===== src/rtl/serial_nibble_adder.sv =====
// serial_nibble_adder: W-bit add/subtract computed one nibble per clock through a single 4-bit slice.
module nibble_add4 (
    input  logic       cin,
    input  logic [3:0] a,
    input  logic [3:0] b,
    output logic [3:0] s,
    output logic       cout,
    output logic       v
);
    logic [3:0] lo;
    assign lo = {1'b0, a[2:0]} + {1'b0, b[2:0]} + {3'b0, cin};
    assign {cout, s[3]} = {1'b0, a[3]} + {1'b0, b[3]} + {1'b0, lo[3]};
    assign s[2:0] = lo[2:0];
    assign v = lo[3] ^ cout;
endmodule

module serial_nibble_adder #(
    parameter int NIBBLES = 4,
    localparam int W = 4 * NIBBLES
) (
    input  logic         clk,
    input  logic         rst,
    input  logic         start,
    input  logic         sub,
    input  logic         cin,
    input  logic [W-1:0] a,
    input  logic [W-1:0] b,
    output logic         busy,
    output logic         done,
    output logic [W-1:0] sum,
    output logic         cout,
    output logic         ovf
);
    localparam int IW = NIBBLES > 1 ? $clog2(NIBBLES) : 1;
    typedef enum logic [1:0] {IDLE, ADD, DONE} state_t;
    state_t        state_q, state_d;
    logic [IW-1:0] idx_q, idx_d;
    logic          carry_q, carry_d, cout_q, cout_d, ovf_q, ovf_d;
    logic [W-1:0]  a_q, a_d, b_q, b_d, sum_q, sum_d;
    logic [IW+1:0] sh;
    logic [3:0]    a_nib, b_nib, s;
    logic          c, v;
    assign sh = {idx_q, 2'b00};
    assign a_nib = 4'(a_q >> sh);
    assign b_nib = 4'(b_q >> sh);
    nibble_add4 u_slice (.cin(carry_q), .a(a_nib), .b(b_nib), .s(s), .cout(c), .v(v));
    always_comb begin
        state_d = state_q;
        idx_d = idx_q;
        carry_d = carry_q;
        a_d = a_q;
        b_d = b_q;
        sum_d = sum_q;
        cout_d = cout_q;
        ovf_d = ovf_q;
        case (state_q)
            IDLE: if (start) begin
                state_d = ADD;
                idx_d = '0;
                carry_d = sub | cin;
                a_d = a;
                b_d = sub ? ~b : b;
                sum_d = '0;
            end
            ADD: begin
                sum_d = (sum_q & ~(W'(4'hF) << sh)) | (W'(s) << sh);
                carry_d = c;
                if (idx_q == IW'(NIBBLES - 1)) begin
                    state_d = DONE;
                    cout_d = c;
                    ovf_d = v;
                end else idx_d = idx_q + 1'b1;
            end
            default: state_d = IDLE;
        endcase
    end
    always_ff @(posedge clk or posedge rst) begin
        if (rst) begin
            state_q <= IDLE;
            idx_q <= '0;
            carry_q <= 1'b0;
            a_q <= '0;
            b_q <= '0;
            sum_q <= '0;
            cout_q <= 1'b0;
            ovf_q <= 1'b0;
        end else begin
            state_q <= state_d;
            idx_q <= idx_d;
            carry_q <= carry_d;
            a_q <= a_d;
            b_q <= b_d;
            sum_q <= sum_d;
            cout_q <= cout_d;
            ovf_q <= ovf_d;
        end
    end
    assign busy = state_q != IDLE;
    assign done = state_q == DONE;
    assign sum = sum_q;
    assign cout = cout_q;
    assign ovf = ovf_q;
endmodule

===== config.mk =====
export PLATFORM = ihp-sg13g2
export DESIGN_NAME = serial_nibble_adder
export DESIGN_NICKNAME = d
export VERILOG_FILES = /design/src/rtl/serial_nibble_adder.sv
export SDC_FILE = /design/constraint.sdc
export NUM_CORES = 1
export LEC_CHECK = 0
export BUFFER_PORTS_ARGS = -buffer_cell sg13g2_buf_2
export CORE_MARGIN = 25
export CORE_UTILIZATION = 55
export CTS_CLUSTER_SIZE = 4
export DETAILED_ROUTE_END_ITERATION = 8
export PLACE_DENSITY = 0.84
export SYNTH_ARGS = -nofsm -noshare
export SYNTH_HDL_FRONTEND = slang
export SYNTH_SLANG_ARGS = --single-unit

===== constraint.sdc =====
create_clock -name clk -period 2.1 [get_ports clk]
set_input_delay 0.525 -clock clk [delete_from_list [all_inputs] [get_ports clk]]
set_output_delay 0.525 -clock clk [all_outputs]
set_load 0.05 [all_outputs]

==> results.md, run 1 <==
- Min setup slack post-route: about 0.45 ns
- Vias in the first global route: about 2,100
- MaxCap Viol Count: 0
- Root buffer cell: buf_4
- Slew @ Worst Pin: approximately 0.33 ns
- Worst Setup SP: idx_q[1]
- TritonCTS clock tree: done
- Ports: 57
- Fraction of layout cells with a size suffix above 1: 20.43%
- GPL Wtd Cong: 0.5091
- Hold Path Cell Cnt: 2
- Setup violators final: 0
- Period Utilization, post-route: just under 80%
- Reg2reg end: sum[7]
- Final HPWL DP: 7039 um
- Post-synth top flop: dfrbpq_1
- Tot GR Track Use: 5.839%
- Maximum vdd drop: between 8000 and 9000 uV
- CTS H-tree depth: 3
- CTS buffer count: 9
- Total Nets Final: roughly 370
- Most common cell after layout, fill and taps aside: buf_2
- Reg clk slew, reported paths: roughly 0.05 ns
- Mapped Nets: ~290
- Sinks on Clock Net: 55
- R2R depth: 6
- Slew HR: 86.69%
- Std-Cell Rows: 24
- Hold violation count in the final report: 0
- Total length of routed wires: 8681 um
- Pins Over Slew Limit: 0
- Die Span Y: roughly 140 um
- Max FO, Critical Path: 8
- Worst EP arrival: 1.76 ns
- Post-Place Setup Slack: about 0.49 ns
- R2R Setup Slk: around 0.45 ns
- Reg area: ~2700 um^2
- Final core utilization: roughly 66%
- Die area: between 20,000 and 25,000 um^2
- Layout area overhead: 13.69%
- Multi-input gate area: just over 2000 um^2
- Status: complete, no violations
- Wl on Metal2: 4468 um
- Pins over their fanout limit: 0
- Starting Density: 57.91%
- Hold Path Sink: sum[4]
- Post-Syn Area per Cell: between 15 and 20 um^2
- Ant diodes: 0
- First-pass GRT wire length: ~14,000 um
- Synth Warn #: 1
- CP required: ~2.2 ns
- Yosys reg bits: 55
- Sequential share of the synthesized area: about 55%
- Fmax: 0.6066 GHz
- Clock latency on the worst-skew pair: between 0.2 and 0.25 ns
- Most frequent cells in the layout: buf_2 (56), dfrbpq_1 (55), nand2_1 (40)
- Reg2Reg Launch Point: idx_q[1]
- Vias/cell: between 6 and 7
- Hold-fix buffers, CTS: 0
- Die X: 144.8 um
- Largest net degree at the start of global routing: 9
- Crit path kind: reg -> reg
- Drt pass-1 iters: 4
- Vias: 2,003
- # resized after CTS: 0
- Pwr dens: 840.7 nW/um^2
- Buffers on Ports: 56
- Min Tclk post-route: between 1.5 and 2 ns
- Core area: 8535 um^2
- WL/cell: 26.47 um
- Post-DRT Antenna Nets: 0
- RSZ-0062 raised after global routing: false
- Routed length on Metal3: ~4100 um
- Element type at the critical path start: flip-flop
- Setup TNS: 0 ns
- WL Metal4: between 70 and 80 um
- Worst hold path type: reg -> reg
- Initial antenna violation count: 0
- Crit end category: flip-flop
- Post-CTS Setup Repair Bufs: 0
- Initial drt markers: 118
- Tap Count: 0
- Post-synthesis cell area: about 4900 um^2
- Leakage power: 0.2149 uW
- Clk buf depth: 2
- Cell variety after synth: 26
- Mapped Cells: 250
- Hold wc startpoint: sum[4]
- GR Overflow Total: 0
- Filler cells: ~420
- Clock skew: 0.004229 ns
- DRC errors left: 0
synthesized netlist by cell type (all sizes together), types with 4 or more instances:
library cell  instances  area, um^2
dfrbpq               55        2694
nand2                40       290.3
o21ai                39       353.8
xnor2                20       290.3
mux2                 17       308.4
buf                  14       156.0
mux4                  8       304.8
nor2                  8       58.06
nand3                 7       63.50
inv                   6       32.66
a21oi                 5       50.80
nand2b                5       45.36
a22oi                 4       43.39
or2                   4       36.29
per-layer routing:
layer	vias to the layer above	GRT usage [%]	part of all wire (%)
Metal5	-	0	0
Metal4	0	0	0.90
Metal3	18	9.262	48
Metal2	912	14.70	51
Metal1	1073	-	-
worst max-delay path, stage by stage (launching register included):
cell,delay [ns]
dfrbpq_1,0.40
mux4_1,0.36
o21ai_1,0.19
a21oi_2,0.17
a22oi_1,0.10
and4_2,0.23
o21ai_1,0.08
worst max-delay path by stage:
| stage | to | slack [ns] | depth (start not counted) |
|---|---|---|---|
| after floorplan | a_q[0] | 0.40 | 1 |
| after global placement | sum[11] | 0.58 | 6 |
| after detailed placement | sum[7] | 0.49 | 6 |
| after CTS | sum[7] | 0.47 | 7 |
| after global routing | sum[7] | 0.31 | 6 |
| final | sum[7] | 0.45 | 6 |
metrics by stage:
step / instances / power (uW) / instance area, um^2 / hold slack, ns
after floorplan: 250 / 3896 / 4942 / 0.2620
after global placement: 318 / 4306 / 5483 / 0.2722
after detailed placement: 318 / 4367 / 5483 / 0.2770
after CTS: 328 / 4732 / 5619 / 0.2956
after global routing: 328 / 5037 / 5619 / 0.3089
final: 328 / 4724 / 5619 / 0.2907
sequential cells by signal, summed over array words and instances, names as in the netlist:
name,count
carry_q,1
cout,1
sum,16
a_q,16
idx_q,2
ovf,1
state_q,2
b_q,16
report_power, final:
group	internal (uW)	switching, uW
Sequential	2070	200
Clock	159	206
Combinational	876	1210
cell type report:
| type | instances | area share (%) |
|---|---|---|
| clock buffers | 9 | 2.325 |
| multi-input cells | 175 | 36.65 |
| repair buffers | 82 | 12.40 |
| inverters | 6 | 0.5812 |
| clock inverters | 1 | 0.09687 |
| flip-flops and latches | 55 | 47.95 |
kinds of logic (layout without fill, tap and decap cells):
| family | count (synthesis) | in the layout | share of synthesized area, % |
|---|---|---|---|
| flops | 55 | 55 | 54.52 |
| compound gates | 53 | 53 | 10.42 |
| mux | 25 | 25 | 12.41 |
| simple gates | 74 | 74 | 12.08 |
| buf+inv | 20 | 98 | 3.818 |
| xor+xnor | 23 | 23 | 6.755 |
(Power assumes the default switching activity.)
==> run 2: changes to the inputs <==
--- a/config.mk
+++ b/config.mk
@@ -7,10 +7,10 @@
 export LEC_CHECK = 0
 export BUFFER_PORTS_ARGS = -buffer_cell sg13g2_buf_2
 export CORE_MARGIN = 25
-export CORE_UTILIZATION = 55
+export CORE_UTILIZATION = 50
 export CTS_CLUSTER_SIZE = 4
 export DETAILED_ROUTE_END_ITERATION = 8
-export PLACE_DENSITY = 0.84
+export PLACE_DENSITY = 0.81
 export SYNTH_ARGS = -nofsm -noshare
 export SYNTH_HDL_FRONTEND = slang
 export SYNTH_SLANG_ARGS = --single-unit
==> constraint.sdc (replaced) <==
create_clock -name clk -period 1.5 [get_ports clk]
set_input_delay 0.375 -clock clk [delete_from_list [all_inputs] [get_ports clk]]
set_output_delay 0.375 -clock clk [all_outputs]
set_load 0.05 [all_outputs]
==> run 2 against run 1 <==
  * Final area grew 2.1%
  * Die area grew 6.5%
  * Via count grew 1.2%
  * First-iteration DRC count shrank 42%
  * Highest routed layer unchanged
  * Largest cell class unchanged
  * Clock power grew 42%
  * Register-to-register slack lost 0.39 ns
  * Global-route usage shrank 0.34 points
  * Sequential power grew 39%
  * Clock-buffer cell count is the same
  * Sequential share of layout area shrank 0.91 points
  * Maximum frequency grew 15%
  * Hold slack lost 0.0024 ns
  * Largest power group unchanged
==> results.md, run 2 (same netlist as run 1, synthesis figures left out) <==
- Ports: 57 (unchanged)
- Min Tclk post-route: 1.436 ns (-0.2128 ns)
- Min setup slack post-route: 0.06434 ns (-0.3872 ns)
- Total length of routed wires: 8947 um (+3.1%)
- CTS buffer count: 9 (unchanged)
- Post-Place Setup Slack: -0.01931 ns (-0.5082 ns)
- Crit path top cell by count: o21ai_1
- Vias in the first global route: 2,130 (-0.70%)
- Clk buf depth: 2 (unchanged)
- WL/cell: 26.71 um (+0.91%)
- CTS H-tree depth: 3 (unchanged)
- Vias/cell: 6.051 (-0.92%)
- Tot GR Track Use: 5.501% (-0.34 points)
- Ant diodes: 0 (unchanged)
- Critical path's largest stage delay: 0.25 ns (-0.15 ns)
- Clock skew: 0.004993 ns (+0.0007646 ns)
- Initial antenna violation count: 0 (unchanged)
- Crit path kind: reg -> reg
- Slowest library cell on the worst path: mux4_1
- Worst Path Buf+Inv: 2 (+2)
- Final core utilization: 61.38% (-4.5 points)
- Final hold slack: 0.2883 ns (-0.002352 ns)
- Sinks on Clock Net: 55 (unchanged)
- Crit end category: flip-flop
- Most frequent cells in the layout: buf_2 (59), dfrbpq_1 (53), nand2_1 (40)
- Setup violators final: 0 (unchanged)
- Post-Place Cell Area: 5550 um^2 (+1.2%)
- Root buffer cell: buf_4
- Worst hold path type: reg -> reg
- CP required: 1.62 ns (-0.60 ns)
- Worst EP arrival: 1.55 ns (-0.21 ns)
- Reg clk slew, reported paths: 0.05 ns (about the same)
- GR Overflow Total: 0 (unchanged)
- Pwr dens: 1185 nW/um^2 (+41%)
- Leakage power: 0.2617 uW (+22%)
- CP Cell Sequence: buf_8 -> mux4_1 -> o21ai_1 -> a21oi_2 -> buf_2 -> a21o_1 -> a221oi_1 -> o21ai_1
- Hold-fix buffers, CTS: 0 (unchanged)
- Status: complete, no violations
- Largest net degree at the start of global routing: 9 (unchanged)
- MaxCap Viol Count: 0 (unchanged)
- Core area: 9344 um^2 (+9.5%)
- Initial drt markers: 69 (-42%)
- Std-Cell Rows: 25 (+4.2%)
- Post-DRT Antenna Nets: 0 (unchanged)
- Fmax: 0.6965 GHz (+15%)
- Clock latency on the worst-skew pair: 0.23 ns (about the same)
- Drt pass-1 iters: 4 (unchanged)
- Final HPWL DP: 7113 um (+1.1%)
- Layout area overhead: 16.04%
- Most common cell after layout, fill and taps aside: buf_2
- GPL Wtd Cong: 0.5217 (+2.5%)
- Pins over their fanout limit: 0 (unchanged)
- Slew HR: 88.78% (+2.1 points)
- Total Nets Final: 373 (+1.9%)
- Post-route cell area: 5735 um^2 (+2.1%)
- Maximum vdd drop: 20,190 uV (+150%)
- Max FO, Critical Path: 8 (unchanged)
- Top delay family on crit path: compound AO/OA/AOI/OAI gates
- Die Span Y: 149.4 um (+3.2%)
- First-pass GRT wire length: 13,530 um (-2.5%)
- Period Utilization, post-route: 95.71% (+17 points)
- Element type at the critical path start: flip-flop
- Die area: 22,330 um^2 (+6.5%)
- DRC errors left: 0 (unchanged)
- Vias: 2,027 (+1.2%)
- Die X: 149.4 um (+3.2%)
- Pins Over Slew Limit: 0 (unchanged)
- Hold violation count in the final report: 0 (unchanged)
- TritonCTS clock tree: done
- Fraction of layout cells with a size suffix above 1: 23.28% (+2.9 points)
- Slew @ Worst Pin: 0.2814 ns (-0.05224 ns)
- Buffers on Ports: 56 (unchanged)
- Tap Count: 0 (unchanged)
- Starting Density: 52.89% (-5.0 points)
[run 2: cell count changes in the layout (fill, tap and decap cells not counted), sizes merged]
cell  delta
buf      +7
[run 2: worst paths after layout]
check / cells past startpoint / startpoint / end / slack [ns]
setup / recovery: 8 / idx_q[1] / cout / 0.06
hold / removal: 2 / sum[3] / sum[3] / 0.29
min in group asynchronous: 2 / rst / a_q[2] / 0.40
hold reg to reg: 2 / sum[3] / sum[3] / 0.29
max in group asynchronous: 4 / rst / b_q[15] / 0.69
setup reg to reg: 8 / idx_q[1] / cout / 0.06
[run 2: layout make-up]
type / count / area [um^2]
Fill cell: 476 / 3609
Sequential cell: 55 / 2698
Multi-Input combinational cell: 175 / 2059
Timing Repair Buffer: 89 / 807.4
Clock buffer: 9 / 130.6
Inverter: 6 / 34.47
Clock inverter: 1 / 5.443
[run 2: power by group]
group	internal, uW	switching (uW)	total (uW)
combinational	1340	1780	3130
sequential	2910	241	3150
clock	223	297	520
[run 2: what timing repair did]
item                       in CTS  in global routing
setup buffers                   2                  4
setup endpoints to repair       1                 15
gates resized for setup         1                  2
pin swaps                       2                  3
cloned                          0                  0
[run 2: stage by stage]
stage	total power [uW]	std cells	setup TNS (ns)
after floorplan	5452	250	0
after global placement	6119	319	0
after detailed placement	6203	319	-0.01931
after CTS	6750	331	0
after global routing	7215	335	-0.05348
final	6798	335	0
[run 2: layer usage]
layer   wire, um  global-route usage [%]  vias to the layer above  part of all wire (%)
Metal1         -                       -                     1088                     -
Metal4       209                       0                        0                   2.3
Metal3      4195                   9.065                       42                    47
Metal2      4542                   13.42                      897                    51
Metal5         0                       0                        -                     0
[run 2: tightest hold or removal path, delay by kind of cell (launching register included)]
kind | cells | cell delay [ns]
AO/OA/AOI/OAI | 1 | 0.04
AND/OR/NAND/NOR | 1 | 0.04
flip-flops | 1 | 0.19
